### src/rtl/udc_bus_collect_if.sv
// Byte-stream input and LinkUdc output bundle of the DC-link voltage collector.
interface udc_bus_collect_if #(
   parameter int unsigned N_MOD = 24
);
   logic                  rx_valid;
   logic [7:0]            rx_data;
   logic                  clear_fresh;
   logic [16*N_MOD-1:0]   link_udc_bus;
   logic                  frame_ok;
   logic                  frame_err;
   logic [15:0]           err_cnt;
   logic [N_MOD-1:0]      fresh_mask;
   logic                  all_fresh_c;

   modport master (
      output rx_valid, rx_data, clear_fresh,
      input  link_udc_bus, frame_ok, frame_err, err_cnt, fresh_mask, all_fresh_c
   );

   modport slave (
      input  rx_valid, rx_data, clear_fresh,
      output link_udc_bus, frame_ok, frame_err, err_cnt, fresh_mask, all_fresh_c
   );
endinterface

### src/rtl/udc_bus_collect.sv
// Decodes per-module Udc report frames and writes them into the packed LinkUdc bus
// (module 1 in the MSB slice).
module udc_bus_collect #(
   parameter int unsigned N_MOD       = 24,
   parameter logic [7:0]  HEADER      = 8'hA5,
   parameter int unsigned TIMEOUT_CYC = 5000
) (
   input logic             i_clk,
   input logic             i_reset_n,
   udc_bus_collect_if.slave bus
);
   localparam int unsigned BUS_W = 16 * N_MOD;
   localparam int unsigned TO_W  = $clog2(TIMEOUT_CYC + 1);

   typedef enum logic [2:0] {S_IDLE, S_ID, S_HI, S_LO, S_CHK} state_t;

   state_t            state;
   logic [7:0]        id_q;
   logic [7:0]        hi_q;
   logic [7:0]        lo_q;
   logic [TO_W-1:0]   to_cnt;
   logic [BUS_W-1:0]  udc_q;
   logic [N_MOD-1:0]  fresh_q;
   logic [15:0]       err_cnt_q;
   logic              ok_q;
   logic              err_q;

   logic [7:0]        sum_c;
   logic              good_c;

   // Frame check evaluated against the CHK byte currently on the bus
   assign sum_c  = 8'(id_q + hi_q + lo_q);
   assign good_c = (bus.rx_data == sum_c) && (id_q != 8'd0) && (32'(id_q) <= N_MOD);

   always_ff @(posedge i_clk or negedge i_reset_n) begin
      if (!i_reset_n) begin
         state     <= S_IDLE;
         id_q      <= '0;
         hi_q      <= '0;
         lo_q      <= '0;
         to_cnt    <= '0;
         udc_q     <= '0;
         fresh_q   <= '0;
         err_cnt_q <= '0;
         ok_q      <= 1'b0;
         err_q     <= 1'b0;
      end else begin
         ok_q  <= 1'b0;
         err_q <= 1'b0;
         // Clear first; an accepted frame later in this block re-sets its own bit
         if (bus.clear_fresh) fresh_q <= '0;

         if (state == S_IDLE) begin
            to_cnt <= '0;
            if (bus.rx_valid && bus.rx_data == HEADER) state <= S_ID;
         end else if (bus.rx_valid) begin
            to_cnt <= '0;
            unique case (state)
               S_ID: begin
                  id_q  <= bus.rx_data;
                  state <= S_HI;
               end
               S_HI: begin
                  hi_q  <= bus.rx_data;
                  state <= S_LO;
               end
               S_LO: begin
                  lo_q  <= bus.rx_data;
                  state <= S_CHK;
               end
               default: begin
                  state <= S_IDLE;
                  if (good_c) begin
                     ok_q <= 1'b1;
                     for (int unsigned k = 1; k <= N_MOD; k++) begin
                        if (id_q == 8'(k)) begin
                           udc_q[16*(N_MOD-k) +: 16] <= {hi_q, lo_q};
                           fresh_q[k-1]              <= 1'b1;
                        end
                     end
                  end else begin
                     err_q <= 1'b1;
                     if (err_cnt_q != 16'hFFFF) err_cnt_q <= 16'(err_cnt_q + 16'd1);
                  end
               end
            endcase
         end else if (to_cnt == TO_W'(TIMEOUT_CYC - 1)) begin
            // Link went quiet mid-frame: drop the partial frame
            state  <= S_IDLE;
            to_cnt <= '0;
            err_q  <= 1'b1;
            if (err_cnt_q != 16'hFFFF) err_cnt_q <= 16'(err_cnt_q + 16'd1);
         end else begin
            to_cnt <= TO_W'(to_cnt + TO_W'(1));
         end
      end
   end

   assign bus.link_udc_bus = udc_q;
   assign bus.frame_ok     = ok_q;
   assign bus.frame_err    = err_q;
   assign bus.err_cnt      = err_cnt_q;
   assign bus.fresh_mask   = fresh_q;
   assign bus.all_fresh_c  = &fresh_q;
endmodule

### src/flat_wrapper.sv
// flat-port wrapper written by rule: the top's interface ports become plain ports
module udc_bus_collect_flat 
#(
   parameter int unsigned N_MOD       = 24,
   parameter logic [7:0]  HEADER      = 8'hA5,
   parameter int unsigned TIMEOUT_CYC = 5000
)
  (i_clk, i_reset_n, bus_rx_valid, bus_rx_data, bus_clear_fresh, bus_link_udc_bus, bus_frame_ok, bus_frame_err, bus_err_cnt, bus_fresh_mask, bus_all_fresh_c);
  udc_bus_collect_if #(.N_MOD(N_MOD)) bus_i ();
  input logic i_clk;
  input logic i_reset_n;
  input wire logic [$bits(bus_i.rx_valid)-1:0] bus_rx_valid;
  input wire logic [$bits(bus_i.rx_data)-1:0] bus_rx_data;
  input wire logic [$bits(bus_i.clear_fresh)-1:0] bus_clear_fresh;
  output wire logic [$bits(bus_i.link_udc_bus)-1:0] bus_link_udc_bus;
  output wire logic [$bits(bus_i.frame_ok)-1:0] bus_frame_ok;
  output wire logic [$bits(bus_i.frame_err)-1:0] bus_frame_err;
  output wire logic [$bits(bus_i.err_cnt)-1:0] bus_err_cnt;
  output wire logic [$bits(bus_i.fresh_mask)-1:0] bus_fresh_mask;
  output wire logic [$bits(bus_i.all_fresh_c)-1:0] bus_all_fresh_c;
  assign bus_i.rx_valid = bus_rx_valid;
  assign bus_i.rx_data = bus_rx_data;
  assign bus_i.clear_fresh = bus_clear_fresh;
  assign bus_link_udc_bus = bus_i.link_udc_bus;
  assign bus_frame_ok = bus_i.frame_ok;
  assign bus_frame_err = bus_i.frame_err;
  assign bus_err_cnt = bus_i.err_cnt;
  assign bus_fresh_mask = bus_i.fresh_mask;
  assign bus_all_fresh_c = bus_i.all_fresh_c;
  udc_bus_collect #(.N_MOD(N_MOD), .HEADER(HEADER), .TIMEOUT_CYC(TIMEOUT_CYC)) u_core (.i_clk(i_clk), .i_reset_n(i_reset_n), .bus(bus_i));
endmodule
### config.mk
export PLATFORM = asap7
export DESIGN_NAME = udc_bus_collect_flat
export DESIGN_NICKNAME = d
export VERILOG_FILES = /design/src/rtl/udc_bus_collect_if.sv /design/src/rtl/udc_bus_collect.sv /design/src/flat_wrapper.sv
export SDC_FILE = /design/constraint.sdc
export NUM_CORES = 1
export LEC_CHECK = 0
export CAP_MARGIN = 25
export CORE_ASPECT_RATIO = 0.5
export CORE_MARGIN = 1
export CORE_UTILIZATION = 56
export CORNER = TC
export DETAILED_ROUTE_END_ITERATION = 6
export DONT_BUFFER_PORTS = 1
export PLACE_DENSITY = 0.72
export SETUP_SLACK_MARGIN = 30.0
export SKIP_CTS_REPAIR_TIMING = 1
export SYNTH_ARGS = -nofsm -noshare
export SYNTH_HDL_FRONTEND = slang
export SYNTH_SLANG_ARGS = --single-unit
### constraint.sdc
# times in ps, capacitances in fF
create_clock -name i_clk -period 944 [get_ports i_clk]
set_input_delay 47.2 -clock i_clk [delete_from_list [all_inputs] [get_ports i_clk]]
set_output_delay 47.2 -clock i_clk [all_outputs]
set_load 5 [all_outputs]
==> results.md, run 1 <==
* Worst Setup Path Type: reg2reg
* Grt ovf at 0
* Post-synthesis async set-or-reset flop share at 100%
* Worst-margin pin slew at 255 ps
* Final setup vio count at 0
* Setup tns final at 0 ps
* M2 Routed Length at 2670 um
* Maximum clock path buffer count at 3
* Worst Path Max Fanout at 76
* Crit-path max cell delay at 116 ps
* Worst Path Buf+Inv at 3
* Post-Synthesis Cells at 2,180
* Hold Path Class: in2reg
* Area grow syn2layout at 7.45%
* CP arrival at 940 ps
* Via count at 22,200
* Sequential share of power at 34.9%
* Flops & latches, synth at 466
* Post-DP HPWL at 5530 um
* First-iteration detailed-routing DRC count at 635
* Combinational share of power at 36.6%
* Pwr per Cell Area at 3890 mW/mm^2
* Finished Layout Cells at 2,740
* Number of remaining DRC errors at 0
* DRT Wirelength at 8280 um
* Status: completed
* Die area at 691 um^2
* Clock share of power at 28.6%
* GP Congestion at 0.590
* Leak at 263 nW
* Final Slew Violations at 0
* Clock skew at 12.3 ps
* Synthesized cell area at 327 um^2
* CTS clk-pin slew, worst paths at 18 ps
* Unrepaired setup endpoints after global routing: false
* CP required at 1015 ps
* Root Buffer: BUFx8
* Detail Route M4 WL at 1100 um
* Worst-path cell chain: INVx1 -> FAx1 -> INVx1 -> FAx1 -> XNOR2x1 -> OR4x1 -> OR5x1 -> OR5x1 -> AO221x2 -> BUFx10 -> NOR2x1 -> OA21x2
* DIE WIDTH at 36.2 um
* Crit path max-delay family: simple AND/OR/NAND/NOR gates
* Hold_ws at 5.78 ps
* Final-report hold violation count at 0
* Synth area leaders: DFFASRHQNx1 (54%), OA21x2 (12%), OR3x1 (6.4%), INVx1 (6.2%), AOI21x1 (6.1%)
* DP Worst Slack at 99.7 ps
* Final net count at 2,586
* Vias per cell at 8.10
* Vias in the first global route at 18,500
* First-pass GRT wire length at 11,800 um
* Tmin final at 868 ps
* Skew-Pair Late Insertion Delay at 98 ps
* Startpoint types: flop
* Yosys cell types at 41
* Syn avg cell area at 0.150 um^2
* VDD IR max at 0.00248 V
* Max Cap Viol at 0
* M3 WL post-DR at 4130 um
* Core ar. at 581 um^2
* Antenna Violating Nets Remaining at 0
* Rel. slew slack at 20.3%
* Clock sink total at 466
* Share of cells above drive strength 1 at 22.6%
* Number of diodes at 0
* Port buffer count at 0
* CTS tree: built
* Syn. warnings at 1
* Seq/Total Area, Yosys at 54.0%
* Final setup margin at 75.5 ps
* Post-synth top area cell: DFFASRHQNx1
* WL per Instance at 3.02 um
* Die height at 19.1 um
* Highest Clock Rate at 1.15 GHz
* Area share of the leading cell type in the synthesized netlist at 54.0%
* Sw Share at 41.5%
* Largest net degree at the start of global routing at 176
* Fin crit share at 92.0%
* Num rows at 63
* Most frequent cells after synthesis: DFFASRHQNx1 (466), INVx1 (462), OA21x2 (389)
* Psw at 569 uW
* 1st-pass router iterations at 5
* I/O Pins at 439
* Cts bufs inserted at 23
* Most frequent cell after synthesis: DFFASRHQNx1
* Crit end category: flop
* # fillers at 3,068
* GRT Util Overall at 13.8%
* Ys flop type: DFFASRHQNx1
* CTS H-tree lvls at 1
* CP max-delay cell: FAx1
* Initial Util at 56.4%
* Inst Count DP at 2,658
* Internal power at 800 uW
power by group through the flow:
stage / Combinational (mW) / Sequential (mW) / Clock (mW)
finish: 0.500 / 0.477 / 0.391
detailed placement: 0.482 / 0.489 / 0
CTS: 0.483 / 0.478 / 0.392
global placement: 0.480 / 0.488 / 0
global route: 0.520 / 0.479 / 0.407
floorplan: 0.428 / 0.474 / 0
cell type report:
cell class              instances  area, um^2  share of cell area (%)
flip-flops and latches        466         177                    50.2
multi-input cells            1077         113                    32.2
tie cells                     466        20.4                    5.79
inverters                     464        20.4                    5.79
clock buffers                  36        8.73                    2.48
repair buffers                 68        7.29                    2.07
well taps                     158        4.61                    1.31
clock inverters                 5       0.394                   0.112
path summary, 6_finish.rpt:
kind,start,endpoint,slack [ps],cells past startpoint
hold reg to reg,u_core.bus.err_cnt[14],u_core.bus.err_cnt[15],66,1
min in group asynchronous,i_reset_n,u_core.bus.link_udc_bus[53],8,4
max in group asynchronous,i_reset_n,u_core.bus.link_udc_bus[198],681,6
setup reg to reg,u_core.id_q[2],u_core.bus.link_udc_bus[348],76,12
setup / recovery,u_core.id_q[2],u_core.bus.link_udc_bus[348],76,12
hold / removal,bus_rx_valid,u_core.state[0],6,4
placed cells by master (no fill, tap or decap), drive strengths merged, types with 12 or more instances in the layout:
cell	count
INV	469
DFFASRHQN	466
TIEHI	466
OA21	389
OR3	238
AOI21	170
BUF	104
AO21	52
NOR2	35
XNOR2	30
NAND2	24
AND3	18
OR5	17
OR4	16
AND2	13
NOR3	12
metal layers:
metal,global-route usage [%],vias to the layer above
M6,0,0
M1,-,7234
M2,32.5,12600
M4,3.43,411
M5,2.68,2
M7,0,-
M3,29.0,1944
metrics by stage:
| stage | total power [mW] | util (%) | cell area, um^2 |
|---|---|---|---|
| after global placement | 0.967 | 58.4 | 339 |
| final | 1.37 | 60.6 | 352 |
| after CTS | 1.35 | 59.9 | 348 |
| after detailed placement | 0.971 | 58.4 | 339 |
| after floorplan | 0.903 | - | 348 |
| after global routing | 1.41 | 60.6 | 352 |
flip-flops by register name, summed over array words and instances, names as in the netlist:
| signal | count |
|---|---|
| u_core.bus.err_cnt | 16 |
| u_core.bus.frame_err | 1 |
| u_core.bus.frame_ok | 1 |
| u_core.bus.fresh_mask | 24 |
| u_core.bus.link_udc_bus | 384 |
| u_core.hi_q | 8 |
| u_core.id_q | 8 |
| u_core.lo_q | 8 |
| u_core.state | 3 |
| u_core.to_cnt | 13 |
worst min-delay path, cell delays in order:
cell and delay [ps]:
INVx1 10, OAI21x1 13, AO21x1 31, OAI21x1 13
cell families after synthesis:
kind of cell | count (synthesis) | share of synthesized area, %
XOR/XNOR | 33 | 1.62
AND/OR/NAND/NOR | 404 | 12.0
other | 1 | 0.0134
AO/OA/AOI/OAI | 629 | 20.4
flip-flops | 466 | 54.0
buffers and inverters | 636 | 11.4
adder cells (fa/ha/maj) | 11 | 0.619
Note: power is estimated with default switching activity, not from simulation.
==> inputs of run 2 (changes only) <==
Settings changed: CORE_MARGIN 1 to not set, PLACE_DENSITY 0.72 to 0.75, RECOVER_POWER set to 100.
Clock period 944 ps to 720 ps, I/O delays scaled along.
==> run 2 against run 1 <==
  * The flow now finishes with violations (capacitance limit, slew limit)
  * Critical endpoint is now u_core.bus.link_udc_bus[44]
  * Setup slack got worse by 35 ps
  * Hold slack worse by 3.9 ps
  * Cell area rose by 0.23%
  * Combinational power increased by 40%
  * Clock skew rose by 2.2 ps
  * Non-clock buffer count grew 38
  * Clock power rose by 29%
  * Critical path depth grew 1
  * Routed wire length rose by 2.2%
  * Utilization is 0.14 points higher
  * Sequential cell count did not move
  * Final cell count up 1.3%
==> results.md, run 2 (same netlist as run 1, synthesis figures left out) <==
* Violated checks: capacitance limit, slew limit
* Util after Layout at 60.7% (+0.14 points)
* Worst Path Buf+Inv at 3 (unchanged)
* WL per Instance at 3.05 um (+0.91%)
* VDD IR max at 0.00376 V (+52%)
* Post-DP HPWL at 5690 um (+2.8%)
* Tmin final at 680 ps (-189 ps)
* Inst Count DP at 2,679 (+0.79%)
* Area grow syn2layout at 7.70%
* Worst Setup Path Type: reg2reg
* Die area at 691 um^2 (unchanged)
* Worst-path cell chain: FAx1 -> NAND2x1 -> INVx1 -> FAx1 -> XNOR2x1 -> OR4x1 -> OR5x1 -> OR5x1 -> AO221x1 -> BUFx2 -> BUFx6f -> OR3x1 -> OA21x2
* Share of cells above drive strength 1 at 23.4% (+0.84 points)
* Via count at 22,500 (+1.7%)
* CP arrival at 763 ps (-177 ps)
* Initial Util at 56.4% (unchanged)
* CP required at 803 ps (-212 ps)
* Final setup vio count at 0 (unchanged)
* Rel. slew slack at -102% (-120 points)
* Leak at 265 nW (+0.66%)
* DRT Wirelength at 8460 um (+2.2%)
* CTS H-tree lvls at 1 (unchanged)
* Crit-path max cell delay at 83 ps (-33 ps)
* Core ar. at 581 um^2 (unchanged)
* Final Slew Violations at 351 (+351)
* Root Buffer: BUFx8
* Cts bufs inserted at 22 (-4.3%)
* Largest net degree at the start of global routing at 177 (+0.57%)
* Number of remaining DRC errors at 0 (unchanged)
* Leading cell types in the layout, fill and taps excluded: DFFASRHQNx1 (466), TIEHIx1 (466), INVx1 (462)
* Highest Clock Rate at 1.47 GHz (+28%)
* DIE WIDTH at 36.2 um (unchanged)
* Maximum clock path buffer count at 3 (unchanged)
* Antenna Violating Nets Remaining at 0 (unchanged)
* 1st-pass router iterations at 6 (+1)
* Hold Path Class: in2reg
* Hold_ws at 1.90 ps (-3.88 ps)
* Crit path max-delay family: simple AND/OR/NAND/NOR gates
* Skew-Pair Late Insertion Delay at 99 ps (about the same)
* Max Cap Viol at 2 (+2)
* Final-report hold violation count at 0 (unchanged)
* Max reg flops at 384 (unchanged)
* CTS clk-pin slew, worst paths at 25 ps (+7 ps)
* Finished Layout Cells at 2,775 (+1.3%)
* CTS tree: built
* Crit end category: flop
* Setup tns final at 0 ps (unchanged)
* Worst-margin pin slew at 646 ps (+391 ps)
* Clock sink total at 466 (unchanged)
* First-pass GRT wire length at 12,000 um (+2.2%)
* CP max-delay cell: FAx1
* Die height at 19.1 um (unchanged)
* I/O Pins at 439 (unchanged)
* Total chip power at 1.82 mW (+33%)
* Pwr per Cell Area at 5150 mW/mm^2 (+32%)
* Port buffer count at 0 (unchanged)
* Number of diodes at 0 (unchanged)
* Status: complete, but fails checks
* Final net count at 2,623 (+1.4%)
* Startpoint types: flop
* Unrepaired setup endpoints after global routing: false
* Vias in the first global route at 18,900 (+2.2%)
* Fin crit share at 94.4% (+2.4 points)
* Grt ovf at 0 (unchanged)
* Vias per cell at 8.13 (+0.37%)
* GP Congestion at 0.584 (-1.0%)
* Num rows at 63 (unchanged)
* Clock skew at 14.5 ps (+2.25 ps)
* First-iteration detailed-routing DRC count at 699 (+10%)
* Worst Path Max Fanout at 76 (unchanged)
* GRT Util Overall at 14.1% (+0.31 points)
-- run 2: changes by cell type in the layout (fill, tap and decap cells not counted), sizes merged --
cell	before	now
BUF	104	136
INV	469	472
-- run 2: metrics by stage --
stage / area [um^2] / setup slack (ps)
2_1_floorplan: 348 / 87.5
3_3_place_gp: 341 / 63.1
3_5_place_dp: 341 / 52.5
4_1_cts: 350 / 53.3
5_1_grt: 353 / 22.3
6_report: 353 / 40.1
-- run 2: area by class of cell --
cell class,instances,area (um^2)
inverter,464,20.4
tie,466,20.4
tap,158,4.61
clock buffer,30,8.08
fill,3049,228
multi-input combinational,1077,113
clock inverter,8,0.700
timing repair buffer,106,8.88
sequential,466,177
-- run 2: tightest hold or removal path, cell delays in order --
cell	delay, ps
AND4x1	32
AND2x2	30
AO21x1	17
-- run 2: where the power goes --
part / switching [mW] / internal (mW)
clock network: 0.263 / 0.241
logic: 0.459 / 0.239
registers: 0.0352 / 0.578
total: 0.757 / 1.06
-- run 2: final timing paths --
kind                                         from                            to  slack [ps]  cells after the start
min reg2reg                u_core.bus.err_cnt[15]        u_core.bus.err_cnt[15]          68                      1
max                                u_core.lo_q[1]   u_core.bus.link_udc_bus[44]          40                     13
max reg2reg                        u_core.lo_q[1]   u_core.bus.link_udc_bus[44]          40                     13
min in group asynchronous               i_reset_n  u_core.bus.link_udc_bus[324]          38                      5
max in group asynchronous               i_reset_n  u_core.bus.link_udc_bus[182]         278                      6
min                                  bus_rx_valid                u_core.lo_q[5]           2                      3
-- run 2: metal layers --
metal	vias up	GRT usage [%]	routed length (um)	part of all wire, %
M7	-	0	0	0
M6	0	0	0	0
M2	12700	32.1	2560	30
M1	7308	-	-	-
M4	412	3.55	1170	14
M3	2153	30.5	4350	51
M5	0	2.72	369	4.4
==> inputs of run 3 (changes only) <==
==> constraint.sdc (replaced) <==
# times in ps, capacitances in fF
create_clock -name i_clk -period 720 [get_ports i_clk]
set_input_delay 108 -clock i_clk [delete_from_list [all_inputs] [get_ports i_clk]]
set_output_delay 108 -clock i_clk [all_outputs]
set_load 5 [all_outputs]
==> run 3 against run 2 <==
  * The flow still finishes with violations (capacitance limit, slew limit)
  * Critical path depth did not move
  * Clock-buffer cell count unchanged
  * Utilization shrank 0.59 points
  * Sequential power hardly changed
  * Power decreased by 1.1%
==> results.md, run 3 (same netlist as run 1, synthesis figures left out) <==
* Util after Layout at 60.1% (-0.59 points)
* Port buffer count at 0 (unchanged)
* Hold Path Class: in2reg
* Tmin final at 677 ps (-2.61 ps)
* Final-report hold violation count at 0 (unchanged)
* Psw at 751 uW (-0.84%)
* Max Cap Viol at 2 (unchanged)
* Vias in the first global route at 18,900 (unchanged)
* Placed inst area at 341 um^2 (unchanged)
* Combinational share of power at 37.8% (-0.7 points)
* Area grow syn2layout at 6.65%
* Hold_ws at 11.4 ps (+9.53 ps)
* First-pass GRT wire length at 12,000 um (unchanged)
* CTS tree: built
* Root Buffer: BUFx8
* Internal power at 1.04 mW (-1.3%)
* Design Area, Final at 349 um^2 (-0.97%)
* Final Slew Violations at 279 (-21%)
* Leading cell types in the layout, fill and taps excluded: DFFASRHQNx1 (466), TIEHIx1 (466), INVx1 (462)
* Number of diodes at 0 (unchanged)
* Highest Clock Rate at 1.48 GHz (+0.39%)
* CP startpoint: u_core.lo_q[1]
* Rel. slew slack at -114% (-12 points)
* DIE WIDTH at 36.2 um (unchanged)
* R2R cell count at 13 (unchanged)
* CTS H-tree lvls at 1 (unchanged)
* Crit path max-delay family: simple AND/OR/NAND/NOR gates
* Pwr per Cell Area at 5140 mW/mm^2 (-0.12%)
* Sw Share at 41.8% (+0.11 points)
* Total chip power at 1.80 mW (-1.1%)
* Reg2Reg Launch Point: u_core.lo_q[1]
* Status: complete, but fails checks
* Via count at 22,200 (-1.4%)
* Reg2reg end: u_core.bus.link_udc_bus[52]
* Startpoint types: flop
* I/O Pins at 439 (unchanged)
* Leak at 261 nW (-1.2%)
* Violated checks: capacitance limit, slew limit
* GRT Util Overall at 14.1% (unchanged)
* First-iteration detailed-routing DRC count at 766 (+9.6%)
* Die height at 19.1 um (unchanged)
* Reg-to-reg slack, setup at 43 ps (+3 ps)
* Vias per cell at 8.15 (+0.28%)
* M2 Routed Length at 2560 um (-0.23%)
* M3 WL post-DR at 4260 um (-2.0%)
* VDD IR max at 0.00374 V (-0.52%)
* Worst Path Buf+Inv at 3 (unchanged)
* DRT Wirelength at 8380 um (-0.87%)
* Skew-Pair Late Insertion Delay at 99 ps (about the same)
* Share of cells above drive strength 1 at 22.0% (-1.4 points)
* Crit-path max cell delay at 82 ps (about the same)
* CTS clk-pin slew, worst paths at 23 ps (-2 ps)
* Num rows at 63 (unchanged)
* Max reg flops at 384 (unchanged)
* Clock skew at 14.4 ps (-0.135 ps)
* Fin crit share at 94.1% (-0.36 points)
* Initial Util at 56.4% (unchanged)
* Worst Setup Path Type: reg2reg
* Sequential share of power at 34.2% (+0.4 points)
* CP arrival at 760 ps (-3 ps)
* Die area at 691 um^2 (unchanged)
* Hold Startpoint: bus_rx_data[5]
* CP max-delay cell: FAx1
* Final net count at 2,576 (-1.8%)
* Grt ovf at 0 (unchanged)
* Clock share of power at 28.1% (+0.3 points)
* Unrepaired setup endpoints after global routing: false
* Post-DP HPWL at 5690 um (unchanged)
* Cts bufs inserted at 22 (unchanged)
* Crit. path cell count at 13 (unchanged)
* CP required at 803 ps (about the same)
* Setup tns final at 0 ps (unchanged)
* Antenna Violating Nets Remaining at 0 (unchanged)
* 1st-pass router iterations at 4 (-2)
* Core ar. at 581 um^2 (unchanged)
* Crit end category: flop
* GP Congestion at 0.584 (unchanged)
* Detail Route M4 WL at 1170 um (-0.17%)
* Worst setup path endpoint: u_core.bus.link_udc_bus[52]
* Worst-path cell chain: FAx1 -> NAND2x1 -> INVx1 -> FAx1 -> XNOR2x1 -> OR4x1 -> OR5x1 -> OR5x1 -> AO221x1 -> BUFx2 -> BUFx6f -> OR3x1 -> OA21x2
* Worst Path Max Fanout at 76 (unchanged)
* Number of remaining DRC errors at 0 (unchanged)
* Clock sink total at 466 (unchanged)
* Maximum clock path buffer count at 3 (unchanged)
* Worst-margin pin slew at 686 ps (+39.7 ps)
* Largest net degree at the start of global routing at 177 (unchanged)
* Final setup vio count at 0 (unchanged)
* WL per Instance at 3.07 um (+0.83%)
-- run 3: how the worst min path moves through the flow --
stage	endpoint	cells after the start
6_report	u_core.id_q[5]	1
5_1_grt	u_core.id_q[5]	1
4_1_cts	u_core.bus.link_udc_bus[37]	0
3_5_place_dp	u_core.bus.err_cnt[15]	1
3_3_place_gp	u_core.bus.err_cnt[15]	1
2_1_floorplan	u_core.bus.err_cnt[15]	1
-- run 3: area by class of cell --
class	count	area, um^2
tie	466	20.4
sequential	466	177
fill	3033	231
inverter	464	20.4
timing repair buffer	59	5.45
multi-input combinational	1077	113
clock buffer	30	8.08
clock inverter	8	0.700
tap	158	4.61
-- run 3: power groups by stage --
stage / clock network (mW) / registers [mW] / logic, mW
after floorplan: 0 / 0.622 / 0.562
after global placement: 0 / 0.627 / 0.654
after detailed placement: 0 / 0.628 / 0.659
after CTS: 0.502 / 0.613 / 0.660
after global routing: 0.524 / 0.615 / 0.704
final: 0.504 / 0.613 / 0.678
-- run 3: layer usage --
layer	track usage, %	up-vias	part of all wire, %
M1	-	7215	-
M2	32.1	12500	30
M3	30.5	2074	51
M4	3.55	420	14
M5	2.72	0	4.7
M6	0	0	0
M7	0	-	0
-- run 3: through the flow --
stage          setup slack, ps  instances
6_report                  42.7       2728
2_1_floorplan             87.5       2645
4_1_cts                   53.3       2717
5_1_grt                   22.3       2728
3_5_place_dp              52.5       2679
3_3_place_gp              63.1       2679
